File: src/rtl/digit_window_scroller.sv
// digit_window_scroller: turns up/down buttons (with hold-to-repeat) and an
// auto-sweep mode into clamped single-cycle shift pulses for the digit drawer,
// while tracking the drawer's window position locally.
module digit_window_scroller #(
   parameter int NUM_POSITIONS = 12,
   parameter int DEFAULT_POS   = 9,
   parameter int HOLD_CYCLES   = 4,
   parameter int REPEAT_CYCLES = 2,
   parameter int DWELL_CYCLES  = 3,
   parameter int PW            = $clog2(NUM_POSITIONS)
) (
   input  logic          clk,
   input  logic          rst,
   input  logic          ena,
   input  logic          btn_up,
   input  logic          btn_down,
   input  logic          auto_en,
   output logic          shift_up,
   output logic          shift_down,
   output logic [PW-1:0] pos,
   output logic          at_top,
   output logic          at_bottom
);

   localparam int CMAX = (HOLD_CYCLES > REPEAT_CYCLES)
                         ? ((HOLD_CYCLES > DWELL_CYCLES) ? HOLD_CYCLES : DWELL_CYCLES)
                         : ((REPEAT_CYCLES > DWELL_CYCLES) ? REPEAT_CYCLES : DWELL_CYCLES);
   localparam int CW = $clog2(CMAX) + 1;

   localparam logic [PW-1:0] TOP_POS    = PW'(NUM_POSITIONS - 1);
   localparam logic [CW-1:0] HOLD_LAST  = CW'(HOLD_CYCLES - 1);
   localparam logic [CW-1:0] REP_LAST   = CW'(REPEAT_CYCLES - 1);
   localparam logic [CW-1:0] DWELL_LAST = CW'(DWELL_CYCLES - 1);

   typedef enum logic [2:0] {
      IDLE, HOLD_UP, REP_UP, HOLD_DOWN, REP_DOWN, AUTO
   } state_t;

   state_t        state, state_nxt, rel_state;
   logic [CW-1:0] cnt, cnt_nxt;
   logic          dir_up, dir_up_nxt;
   logic          req_up, req_dn, req_up_q, req_dn_q;
   logic          edge_up, edge_dn;
   logic          step_up, step_dn, up_nxt, dn_nxt;
   logic [PW-1:0] pos_nxt;

   assign at_top    = (pos == TOP_POS);
   assign at_bottom = (pos == '0);

   // where a released press goes: back to sweeping if auto mode is on
   assign rel_state = auto_en ? AUTO : IDLE;

   // resolve the buttons into exclusive requests and find their rising edges
   always_comb begin
      req_up  = btn_up & ~btn_down;
      req_dn  = btn_down & ~btn_up;
      edge_up = req_up & ~req_up_q;
      edge_dn = req_dn & ~req_dn_q;
   end

   // next-state logic: a new press always wins, then per-state timing slots
   always_comb begin
      state_nxt  = state;
      cnt_nxt    = cnt;
      dir_up_nxt = dir_up;
      step_up    = 1'b0;
      step_dn    = 1'b0;
      if (edge_up) begin
         state_nxt = HOLD_UP;
         cnt_nxt   = '0;
         step_up   = 1'b1;
      end else if (edge_dn) begin
         state_nxt = HOLD_DOWN;
         cnt_nxt   = '0;
         step_dn   = 1'b1;
      end else begin
         case (state)
            IDLE: begin
               if (auto_en && !req_up && !req_dn) begin
                  state_nxt = AUTO;
                  cnt_nxt   = '0;
               end
            end
            HOLD_UP, REP_UP: begin
               if (!req_up) begin
                  state_nxt = rel_state;
                  cnt_nxt   = '0;
               end else if (cnt == ((state == HOLD_UP) ? HOLD_LAST : REP_LAST)) begin
                  state_nxt = REP_UP;
                  cnt_nxt   = '0;
                  step_up   = 1'b1;
               end else begin
                  cnt_nxt = cnt + CW'(1);
               end
            end
            HOLD_DOWN, REP_DOWN: begin
               if (!req_dn) begin
                  state_nxt = rel_state;
                  cnt_nxt   = '0;
               end else if (cnt == ((state == HOLD_DOWN) ? HOLD_LAST : REP_LAST)) begin
                  state_nxt = REP_DOWN;
                  cnt_nxt   = '0;
                  step_dn   = 1'b1;
               end else begin
                  cnt_nxt = cnt + CW'(1);
               end
            end
            AUTO: begin
               if (!auto_en) begin
                  state_nxt = IDLE;
                  cnt_nxt   = '0;
               end else if (cnt == DWELL_LAST) begin
                  cnt_nxt = '0;
                  // at a limit the slot is spent turning around, not stepping
                  if (dir_up) begin
                     if (at_top) dir_up_nxt = 1'b0;
                     else        step_up    = 1'b1;
                  end else begin
                     if (at_bottom) dir_up_nxt = 1'b1;
                     else           step_dn    = 1'b1;
                  end
               end else begin
                  cnt_nxt = cnt + CW'(1);
               end
            end
            default: begin
               state_nxt = IDLE;
               cnt_nxt   = '0;
            end
         endcase
      end
   end

   // clamp: a step at a limit is dropped, position moves with the pulse
   always_comb begin
      up_nxt  = step_up & ~at_top;
      dn_nxt  = step_dn & ~at_bottom;
      pos_nxt = pos;
      if (up_nxt)      pos_nxt = pos + PW'(1);
      else if (dn_nxt) pos_nxt = pos - PW'(1);
   end

   // state register; ena freezes everything except forcing pulses low.
   // Edge history resets to "pressed" so a button held through reset must be
   // released and pressed again before it scrolls.
   always_ff @(posedge clk or negedge rst) begin
      if (!rst) begin
         state      <= IDLE;
         cnt        <= '0;
         dir_up     <= 1'b1;
         pos        <= PW'(DEFAULT_POS);
         shift_up   <= 1'b0;
         shift_down <= 1'b0;
         req_up_q   <= 1'b1;
         req_dn_q   <= 1'b1;
      end else if (ena) begin
         state      <= state_nxt;
         cnt        <= cnt_nxt;
         dir_up     <= dir_up_nxt;
         pos        <= pos_nxt;
         shift_up   <= up_nxt;
         shift_down <= dn_nxt;
         req_up_q   <= req_up;
         req_dn_q   <= req_dn;
      end else begin
         shift_up   <= 1'b0;
         shift_down <= 1'b0;
      end
   end

endmodule

File: config.mk
export PLATFORM = asap7
export DESIGN_NAME = digit_window_scroller
export DESIGN_NICKNAME = d
export VERILOG_FILES = /design/src/rtl/digit_window_scroller.sv
export SDC_FILE = /design/constraint.sdc
export NUM_CORES = 1
export LEC_CHECK = 0
export ABC_CLOCK_PERIOD_IN_PS = 690
export BUFFER_PORTS_ARGS = -buffer_cell BUFx2_ASAP7_75t_R
export CORE_MARGIN = 1
export CORE_UTILIZATION = 35
export CORNER = BC
export CTS_CLUSTER_SIZE = 20
export DETAILED_ROUTE_END_ITERATION = 6
export MAX_ROUTING_LAYER = M5
export SYNTH_ARGS = -nofsm -noshare
export SYNTH_HDL_FRONTEND = slang
export SYNTH_SLANG_ARGS = --single-unit
File: constraint.sdc
# times in ps, capacitances in fF
create_clock -name clk -period 690 [get_ports clk]
set_input_delay 69 -clock clk [delete_from_list [all_inputs] [get_ports clk]]
set_output_delay 69 -clock clk [all_outputs]
set_load 5 [all_outputs]
==> reports/metrics.cfg, run 1 <==
[outcome]
outcome = complete, no violations

[timing]
fin_crit_sh_pct = 42.55
final_period_minus_worst_setup_slack_ps = 293.6
worst-slew-pin-transition_ps = 92.51
fin_setup_tns_ps = 0
finalHoldViolations = 0
timing.slew.headroom_pct = 71.09
finalSetupViolations = 0
setup_repair_after_global_routing_missed_its_margin = no
report.final.slew_viol_count = 0
finalClockSkew_ps = 2.274
achievable-frequency_mhz = 3406

[route]
routed_length_on_m4_um = 18
detailedRoute.firstPassIterationCount = 3
drt-vias-per-instance = 6.385
post-route-drc-count = 0
detail_route.wirelength_um = 368
routedLengthm2_um = 146
vias = 1411
avgRoutedWirePerCell_um = 1.665
drt.antenna.violating_nets = 0
m3_wirelength_from_detailed_routing_um = 190
detail_route.iter0.violations = 27

[setup_path]
worstSetupPathType = flip-flop to flip-flop
cp-end-kind = flip-flop
critical_path_peak_fanout = 11
rrSetupSlack_ps = 396
worst-endpoint-required_ps = 711
worstSetupStartpointType = flip-flop
worst_ep_arrival_time_ps = 314
timing.rr.start = state[1]$_DFFE_PN0P_
worst_r2r_endpoint = pos[2]$_DFFE_PN0P_
r2r_cells = 8

[placed_design]
hpwlAfterDp_um = 295.8
routabilityCongestion = 0.5193
number_of_port_buffers = 13

[synthesis]
post-synth-top-area-fraction_pct = 30.23
synth_cell_types = 36
yosys_register_bits = 15
syn-instance-count = 145
synth_largest_area_cell = DFFASRHQNx1
syn-cell-area_sq_um = 18.81
avgSynthCellArea_sq_um = 0.1297
ys_warn_count = 1
synth_area_leaders = DFFASRHQNx1 (30%), AO21x1 (5.1%), NAND2x1 (4.7%)
synth_seq_area_share_pct = 30.23

[floorplan]
initial_utilization_pct = 36.75
boundaryPins = 14
die_w_um = 9.330
die-height_um = 9.330
row_count = 26
area_of_the_core_sq_um = 51.18
die_area_sq_um = 87.05

[finish]
leading_cell_type_in_the_layout_fill_and_taps_excluded = INVx1
finish.net_count = 177
fillers = 250
most-common-layout-cells = INVx1 (18), BUFx2 (16), DFFASRHQNx1 (15), TIEHIx1 (15), AO21x1 (11)
utilization_pct = 42.14
antennaDiodeCount = 0
post_route_cells_drive_above_1_share_pct = 31.95
synthToLayoutAreaGrowth_pct = 14.65

[clock_network]
cts_tree = done
h-tree-depth = 1
clkTransAtPathRegs_ps = 21
cts_buffer_depth = 2
post-cts-setup-buffers = 0
clock_sink_count = 15
cts_root_buffer = BUFx2
cts-buffers-inserted = 3
cts_hold_repair.buffers = 0
postCtsResizedCells = 0
worstSkewPairLatency_ps = 33

[global_route]
grt_start_max_net_pins = 16
first_global_vias = 1293
grt_first_pass_wirelength_um = 601
grtUsageTotal_pct = 7.017
overflow = 0

[min_path]
timing.hold.worst.class = primary input to async pin

[power]
ir_drop_mv = 1.191
p_leak_nw = 11.33
p_per_area_nw_per_um2 = 9570
fin_total_pwr_mw = 0.2064

[flow_run]
maxCapViolations = 0

## area by class of cell
cell class / count / area (sq um) / area share (%)
inverter: 20 / 0.9477 / 4.395
timing repair buffer: 13 / 0.9477 / 4.395
sequential: 15 / 5.686 / 26.37
clock buffer: 4 / 0.4520 / 2.096
tie: 15 / 0.6561 / 3.043
multi-input combinational: 102 / 11.36 / 52.67
tap: 52 / 1.516 / 7.032
## critical path, cell delays in order, from the launching register on
cell	delay, ps
DFFASRHQNx1	80
XNOR2x1	31
OR4x1	34
AO211x2	18
AO221x1	34
FAx1	28
OR2x2	23
OAI22x1	9
XNOR2x2	22
## per-layer routing
metal	track usage, %	vias up	share of wire, %
M7	-	-	0
M6	-	0	0
M5	2.105	0	3.5
M4	0.9376	18	4.9
M3	11.18	76	52
M2	11.87	780	40
M1	-	537	-
## power by group
group	total [mW]	switching [mW]	internal [mW]
registers	0.0626	0.0211	0.0415
clock network	0.0273	0.0117	0.0156
logic	0.116	0.0626	0.0538
## sequential cells by signal, summed over array words and instances, names as in the netlist
signal / cells
pos: 4
shift_down: 1
shift_up: 1
dir_up: 1
state: 3
req_dn_q: 1
cnt: 3
req_up_q: 1
## cells in the mapped netlist
master and instances:
OA211x2 6, XNOR2x2 3, INVx1 18, OR2x2 4
DFFASRHQNx1 15, AO31x2 2, OAI22x1 1, BUFx2 1
AOI21x1 2, AO21x2 1, NAND2x1 10, OA21x2 8
OR4x1 7, AND2x2 5, AOI211x1 2, AND3x1 7
OAI21x1 1, BUFx6f 3, OR3x1 8, TIEHIx1 1
FAx1 1, MAJx2 1, NAND2x2 1, AO221x1 2
INVx3 1, XNOR2x1 3, NOR3x1 3, NOR2x1 5
INVx4 1, AND5x1 2, AND4x1 2, AO211x2 1
AO21x1 11, BUFx3 3, OR4x2 1, OA33x2 2
## cell families after synthesis
family | share of synthesized area, %
adder cells (fa/ha/maj) | 1.783
AO/OA/AOI/OAI | 25.04
AND/OR/NAND/NOR | 28.22
other | 0.2326
flip-flops | 30.23
buffers and inverters | 9.147
XOR/XNOR | 5.349
## worst max-delay path by stage
| stage | startpoint | endpoint |
|---|---|---|
| 5_1_grt | state[1]$_DFFE_PN0P_ | pos[2]$_DFFE_PN0P_ |
| 3_5_place_dp | btn_up | pos[2]$_DFFE_PN0P_ |
| 3_3_place_gp | btn_up | pos[2]$_DFFE_PN0P_ |
| 6_report | state[1]$_DFFE_PN0P_ | pos[2]$_DFFE_PN0P_ |
| 2_1_floorplan | auto_en | pos[2]$_DFFE_PN0P_ |
| 4_1_cts | state[1]$_DFFE_PN0P_ | pos[2]$_DFFE_PN0P_ |
## per-stage QoR
stage          instance area (sq um)  std cells  setup slack (ps)  hold slack (ps)
2_1_floorplan                  19.42        159             426.8            40.33
3_3_place_gp                   21.11        217             397.2            42.22
3_5_place_dp                   21.11        217             393.2            42.68
4_1_cts                        21.56        221             397.5            40.33
5_1_grt                        21.56        221             392.4            38.83
6_report                       21.56        221             396.4            39.63
Note: power is estimated with default switching activity, not from simulation.
==> run 2, diff against run 1 <==
--- a/config.mk
+++ b/config.mk
@@ -5,7 +5,7 @@
 export SDC_FILE = /design/constraint.sdc
 export NUM_CORES = 1
 export LEC_CHECK = 0
-export ABC_CLOCK_PERIOD_IN_PS = 690
+export ABC_CLOCK_PERIOD_IN_PS = 270
 export BUFFER_PORTS_ARGS = -buffer_cell BUFx2_ASAP7_75t_R
 export CORE_MARGIN = 1
 export CORE_UTILIZATION = 35
==> constraint.sdc (replaced) <==
# times in ps, capacitances in fF
create_clock -name clk -period 270 [get_ports clk]
set_input_delay 27 -clock clk [delete_from_list [all_inputs] [get_ports clk]]
set_output_delay 27 -clock clk [all_outputs]
set_load 5 [all_outputs]
==> run 2 against run 1 <==
Sequential share of layout area is 0.71 points lower. Wire length rose by 1.6%. Total power rose to 2.6 times the previous value. Sequential power is 130% higher. Largest power group unchanged. Highest routed layer unchanged.
==> reports/metrics.cfg, run 2 (synthesis results as in run 1) <==
[timing]
timing.hold.ws_ps = 9.612  ; -30.02 ps
achievable-frequency_mhz = 3961  ; +16%
finalSetupViolations = 0  ; unchanged
fin_setup_tns_ps = 0  ; unchanged
worst-slew-pin-transition_ps = 58.39  ; -34.12 ps
report.final.slew_viol_count = 0  ; unchanged
timing.slew.headroom_pct = 81.75  ; +11 points
finalHoldViolations = 0  ; unchanged
fin_crit_sh_pct = 93.50  ; +51 points
final_critical_path_setup_slack_ps = 17.55  ; -378.8 ps
setup_repair_after_global_routing_missed_its_margin = no
final_period_minus_worst_setup_slack_ps = 252.5  ; -41.16 ps
finalClockSkew_ps = 2.703  ; +0.4294 ps

[placed_design]
routabilityCongestion = 0.5426  ; +4.5%
number_of_port_buffers = 13  ; unchanged
placedInstanceArea_sq_um = 21.64  ; +2.5%
placed_cells = 223  ; +2.8%
dpl_worst_slack_ps = 20.60  ; -372.6 ps
hpwlAfterDp_um = 292  ; -1.3%

[finish]
final_std_cells_w_o_fill = 228  ; +3.2%
antennaDiodeCount = 0  ; unchanged
leading_cell_type_in_the_layout_fill_and_taps_excluded = INVx1
largest_register = pos
largest_register_ff_count = 4  ; unchanged
most-common-layout-cells = INVx1 (18), BUFx2 (17), DFFASRHQNx1 (15), TIEHIx1 (15), AO21x1 (11)
top_regs = pos (4), cnt (3), state (3)
synthToLayoutAreaGrowth_pct = 17.83
post_route_cells_drive_above_1_share_pct = 34.66  ; +2.7 points
final_cell_area_sq_um = 22.16  ; +2.8%
fillers = 274  ; +9.6%
finish.net_count = 184  ; +4.0%
utilization_pct = 43.30  ; +1.2 points

[power]
switching_power_summed_over_all_nets_mw = 0.2454  ; +160%
ir_drop_mv = 3.198  ; +170%
netSwitchingFraction_pct = 45.41  ; -0.84 points
combPwrFrac_pct = 60.0  ; +3.6 points
power.share.clock_pct = 12.8  ; -0.4 points
seq_power_share_pct = 27.2  ; -3.1 points
fin_total_pwr_mw = 0.5405  ; +160%
p_leak_nw = 11.96  ; +5.5%
power_report.internal_total_mw = 0.2951  ; +170%
p_per_area_nw_per_um2 = 24390  ; +150%

[global_route]
overflow = 0  ; unchanged
first_global_vias = 1327  ; +2.6%
grt_start_max_net_pins = 16  ; unchanged
grtUsageTotal_pct = 7.137  ; +0.12 points
grt_first_pass_wirelength_um = 614  ; +2.2%

[clock_network]
clkTransAtPathRegs_ps = 21  ; about the same
cts_hold_repair.buffers = 1  ; +1
cts_root_buffer = BUFx2
postCtsResizedCells = 0  ; unchanged
post-cts-setup-buffers = 0  ; unchanged
clock_sink_count = 15  ; unchanged
cts-buffers-inserted = 3  ; unchanged
worstSkewPairLatency_ps = 33  ; about the same
cts_tree = done
h-tree-depth = 1  ; unchanged
cts_buffer_depth = 2  ; unchanged

[setup_path]
critical_path_peak_fanout = 7  ; -4
r2r_cells = 8  ; unchanged
cp-end-kind = flip-flop
critPathMaxStageDelay_ps = 63  ; -17 ps
worst_ep_arrival_time_ps = 273  ; -41 ps
worstSetupStartpointType = flip-flop
worstSetupPathType = flip-flop to flip-flop
crit_path_cell_trace = XNOR2x1, OR4x1, AO211x2, AO221x1, FAx1, OR2x2, OAI22x1, XNOR2x2
worst-endpoint-required_ps = 290  ; -420 ps
crit_path_top_delay_cell = DFFASRHQNx1

[route]
detail_route.iter0.violations = 53  ; +96%
post-route-drc-count = 0  ; unchanged
drt-vias-per-instance = 6.061  ; -5.1%
drt.antenna.violating_nets = 0  ; unchanged
detail_route.wirelength_um = 374  ; +1.6%
avgRoutedWirePerCell_um = 1.640  ; -1.5%
detailedRoute.firstPassIterationCount = 3  ; unchanged
vias = 1382  ; -2.1%

[floorplan]
die_area_sq_um = 87.05  ; unchanged
die-height_um = 9.330  ; unchanged
row_count = 26  ; unchanged
die_w_um = 9.330  ; unchanged
area_of_the_core_sq_um = 51.18  ; unchanged
boundaryPins = 14  ; unchanged
initial_utilization_pct = 36.75  ; unchanged

[flow_run]
maxCapViolations = 0  ; unchanged

[outcome]
outcome = complete, no violations

[min_path]
timing.hold.worst.class = primary input to async pin

run 2: cell count changes in the layout (fill, tap and decap cells not counted):
cell / delta
BUFx3: +6
BUFx2: +1
run 2: routing by layer:
| metal | global-route usage, % | part of all wire (%) | wire, um | vias up |
|---|---|---|---|---|
| M7 | - | 0 | 0 | - |
| M5 | 1.909 | 2.9 | 11 | 0 |
| M1 | - | - | - | 552 |
| M4 | 0.8439 | 8.8 | 33 | 13 |
| M3 | 11.11 | 50 | 188 | 71 |
| M6 | - | 0 | 0 | 0 |
| M2 | 12.68 | 37 | 140 | 746 |
run 2: critical path: cells and delay by family, from the launching register on:
| kind | cells | cell delay, ps |
|---|---|---|
| flops | 1 | 63 |
| simple gates | 2 | 55 |
| compound gates | 3 | 52 |
| xor+xnor | 2 | 47 |
| fa+ha+maj | 1 | 23 |
run 2: final timing paths:
kind	start	end	slack (ps)
min in group clk	btn_up	req_up_q$_DFFE_PN1P_	25
setup reg to reg	state[0]$_DFFE_PN0P_	pos[2]$_DFFE_PN0P_	18
hold / removal	rst	cnt[1]$_DFFE_PN0P_	10
setup / recovery	state[0]$_DFFE_PN0P_	pos[2]$_DFFE_PN0P_	18
max in group asynchronous	rst	req_dn_q$_DFFE_PN1P_	228
hold reg to reg	pos[3]$_DFFE_PN1P_	pos[3]$_DFFE_PN1P_	43
run 2: cell type report:
type | instances | area [sq um] | share of cell area, %
Multi-Input combinational cell | 102 | 11.36 | 51.25
Tie cell | 15 | 0.6561 | 2.961
Timing Repair Buffer | 20 | 1.545 | 6.974
Sequential cell | 15 | 5.686 | 25.66
Clock buffer | 4 | 0.4520 | 2.039
Inverter | 20 | 0.9477 | 4.276
Tap cell | 52 | 1.516 | 6.842
run 2: power by group through the flow:
stage	clock [mW]	sequential [mW]	combinational [mW]
floorplan	0	0.133	0.303
global placement	0	0.148	0.322
detailed placement	0	0.149	0.323
CTS	0.0707	0.146	0.324
global route	0.0724	0.148	0.337
finish	0.0693	0.147	0.324
==> run 3, diff against run 2 <==
==> constraint.sdc (replaced) <==
# times in ps, capacitances in fF
create_clock -name clk -period 270 [get_ports clk]
set_input_delay 40.5 -clock clk [delete_from_list [all_inputs] [get_ports clk]]
set_output_delay 40.5 -clock clk [all_outputs]
set_load 5 [all_outputs]
==> run 3 against run 2 <==
Core utilization is 0.14 points lower. Fmax is 2.5% lower. Register-to-register slack worse by 7 ps. Count of clock-buffer cells in the layout stayed put. Clock power is 1% higher. Critical path depth stayed put. Via count is 3.8% higher. Setup slack worse by 6.5 ps. Largest cell class unchanged. Largest power group unchanged.
==> reports/metrics.cfg, run 3 (synthesis results as in run 1) <==
[floorplan]
row_count = 26  ; unchanged
die_w_um = 9.330  ; unchanged
area_of_the_core_sq_um = 51.18  ; unchanged
die_area_sq_um = 87.05  ; unchanged
die-height_um = 9.330  ; unchanged
boundaryPins = 14  ; unchanged
initial_utilization_pct = 36.75  ; unchanged

[global_route]
global_route_m4_utilization_pct = 0.7032  ; -0.14 points
globalRoutem3Util_pct = 12.34  ; +1.2 points
gr-max-usage-layer = M2
first_global_vias = 1411  ; +6.3%
grt_start_max_net_pins = 16  ; unchanged
grt_first_pass_wirelength_um = 664  ; +8.1%
grt.m2_usage_pct = 12.95  ; +0.27 points
grtUsageTotal_pct = 7.606  ; +0.47 points
overflow = 0  ; unchanged

[timing]
finalClockSkew_ps = 2.492  ; -0.2113 ps
fin_setup_tns_ps = 0  ; unchanged
worst-slew-pin-transition_ps = 57.88  ; -0.5129 ps
timing.slew.headroom_pct = 81.91  ; +0.16 points
final_period_minus_worst_setup_slack_ps = 259.0  ; +6.500 ps
report.final.slew_viol_count = 0  ; unchanged
finalSetupViolations = 0  ; unchanged
fin_crit_sh_pct = 95.91  ; +2.4 points
achievable-frequency_mhz = 3862  ; -2.5%
setup_repair_after_global_routing_missed_its_margin = no
finalHoldViolations = 0  ; unchanged

[finish]
largest_register_ff_count = 4  ; unchanged
finish.net_count = 183  ; -0.54%
synthToLayoutAreaGrowth_pct = 17.44
most-common-layout-cells = INVx1 (18), BUFx2 (16), DFFASRHQNx1 (15), TIEHIx1 (15), AO21x1 (11)
largest_register = pos
leading_cell_type_in_the_layout_fill_and_taps_excluded = INVx1
top_regs = pos (4), cnt (3), state (3)
utilization_pct = 43.16  ; -0.14 points
post_route_cells_drive_above_1_share_pct = 34.29  ; -0.37 points
antennaDiodeCount = 0  ; unchanged

[setup_path]
crit_path_top_delay_cell = DFFASRHQNx1
worstSetupPathType = flip-flop to flip-flop
worstSetupPathDepth = 8  ; unchanged
rrSetupSlack_ps = 11  ; -7 ps
critPathMaxStageDelay_ps = 65  ; +2 ps
worst_r2r_endpoint = state[0]$_DFFE_PN0P_
crit_path_cell_trace = BUFx3, NAND2x1, OR2x2, OR4x2, NAND2x2, AO221x1, OR4x1, AND2x2
worstPathBufferInverterCount = 1  ; +1
worst-endpoint-required_ps = 292  ; +2 ps
worstSetupStartpointType = flip-flop
critical_path_peak_fanout = 7  ; unchanged
worst_ep_arrival_time_ps = 281  ; +8 ps
r2r_cells = 8  ; unchanged
cp-end-kind = flip-flop
timing.rr.start = state[1]$_DFFE_PN0P_
cp_top_family = simple AND/OR/NAND/NOR gates

[route]
vias = 1434  ; +3.8%
avgRoutedWirePerCell_um = 1.714  ; +4.5%
detail_route.wirelength_um = 389  ; +4.0%
drt-vias-per-instance = 6.317  ; +4.2%
detailedRoute.firstPassIterationCount = 4  ; +1
post-route-drc-count = 0  ; unchanged
drt.antenna.violating_nets = 0  ; unchanged
detail_route.iter0.violations = 41  ; -23%

[clock_network]
cts_buffer_depth = 2  ; unchanged
worstSkewPairLatency_ps = 33  ; about the same
cts_hold_repair.buffers = 0  ; -1
h-tree-depth = 1  ; unchanged
clkTransAtPathRegs_ps = 21  ; about the same
post-cts-setup-buffers = 0  ; unchanged
cts-buffers-inserted = 3  ; unchanged
cts_tree = done
clock_sink_count = 15  ; unchanged
postCtsResizedCells = 0  ; unchanged
cts_root_buffer = BUFx2

[placed_design]
hpwlAfterDp_um = 312  ; +6.8%
number_of_port_buffers = 13  ; unchanged
routabilityCongestion = 0.5063  ; -6.7%

[flow_run]
maxCapViolations = 0  ; unchanged

[power]
p_leak_nw = 11.92  ; -0.28%
p_per_area_nw_per_um2 = 24430  ; +0.17%
ir_drop_mv = 3.932  ; +23%

[min_path]
timing.hold.worst.class = primary input to async pin

[outcome]
outcome = complete, no violations

## run 3: cell count changes in the layout (fill, tap and decap cells not counted)
cell | before | now
BUFx2 | 17 | 16
## run 3: where the power goes
part	switching (mW)	internal, mW	total (mW)	leakage (nW)
clock network	0.0302	0.0400	0.0702	0.359
logic	0.172	0.146	0.319	9.87
registers	0.0448	0.106	0.151	1.70
total	0.247	0.292	0.540	11.9
## run 3: worst max path at each step
stage	slack, ps	startpoint	to
2_1_floorplan	13	state[1]$_DFFE_PN0P_	pos[2]$_DFFE_PN0P_
3_3_place_gp	17	state[1]$_DFFE_PN0P_	state[0]$_DFFE_PN0P_
3_5_place_dp	16	state[0]$_DFFE_PN0P_	pos[2]$_DFFE_PN0P_
4_1_cts	14	state[0]$_DFFE_PN0P_	pos[2]$_DFFE_PN0P_
5_1_grt	7	state[1]$_DFFE_PN0P_	state[0]$_DFFE_PN0P_
6_report	11	state[1]$_DFFE_PN0P_	state[0]$_DFFE_PN0P_
## run 3: per-stage QoR
| stage | hold slack, ps | cells | setup WS (ps) | cell area, sq um | total power [mW] |
|---|---|---|---|---|---|
| floorplan | 14.71 | 159 | 12.73 | 19.42 | 0.4359 |
| global placement | 41.91 | 223 | 17.21 | 21.64 | 0.4674 |
| detailed placement | 41.95 | 223 | 15.99 | 21.64 | 0.4700 |
| CTS | 11.49 | 227 | 13.51 | 22.09 | 0.5403 |
| global route | 10.72 | 227 | 7.345 | 22.09 | 0.5586 |
| finish | 11.70 | 227 | 11.05 | 22.09 | 0.5397 |
## run 3: layout make-up
| cell class | count | area [sq um] |
|---|---|---|
| clock buffers | 4 | 0.4520 |
| tie cells | 15 | 0.6561 |
| repair buffers | 19 | 1.473 |
| multi-input cells | 102 | 11.36 |
| flip-flops and latches | 15 | 5.686 |
| fillers | 274 | 29.09 |
| well taps | 52 | 1.516 |
| inverters | 20 | 0.9477 |
## run 3: metal layers
metal	wire [um]	vias to the layer above
M7	0	-
M6	0	0
M5	14	0
M4	27	14
M3	196	67
M2	151	804
M1	-	549
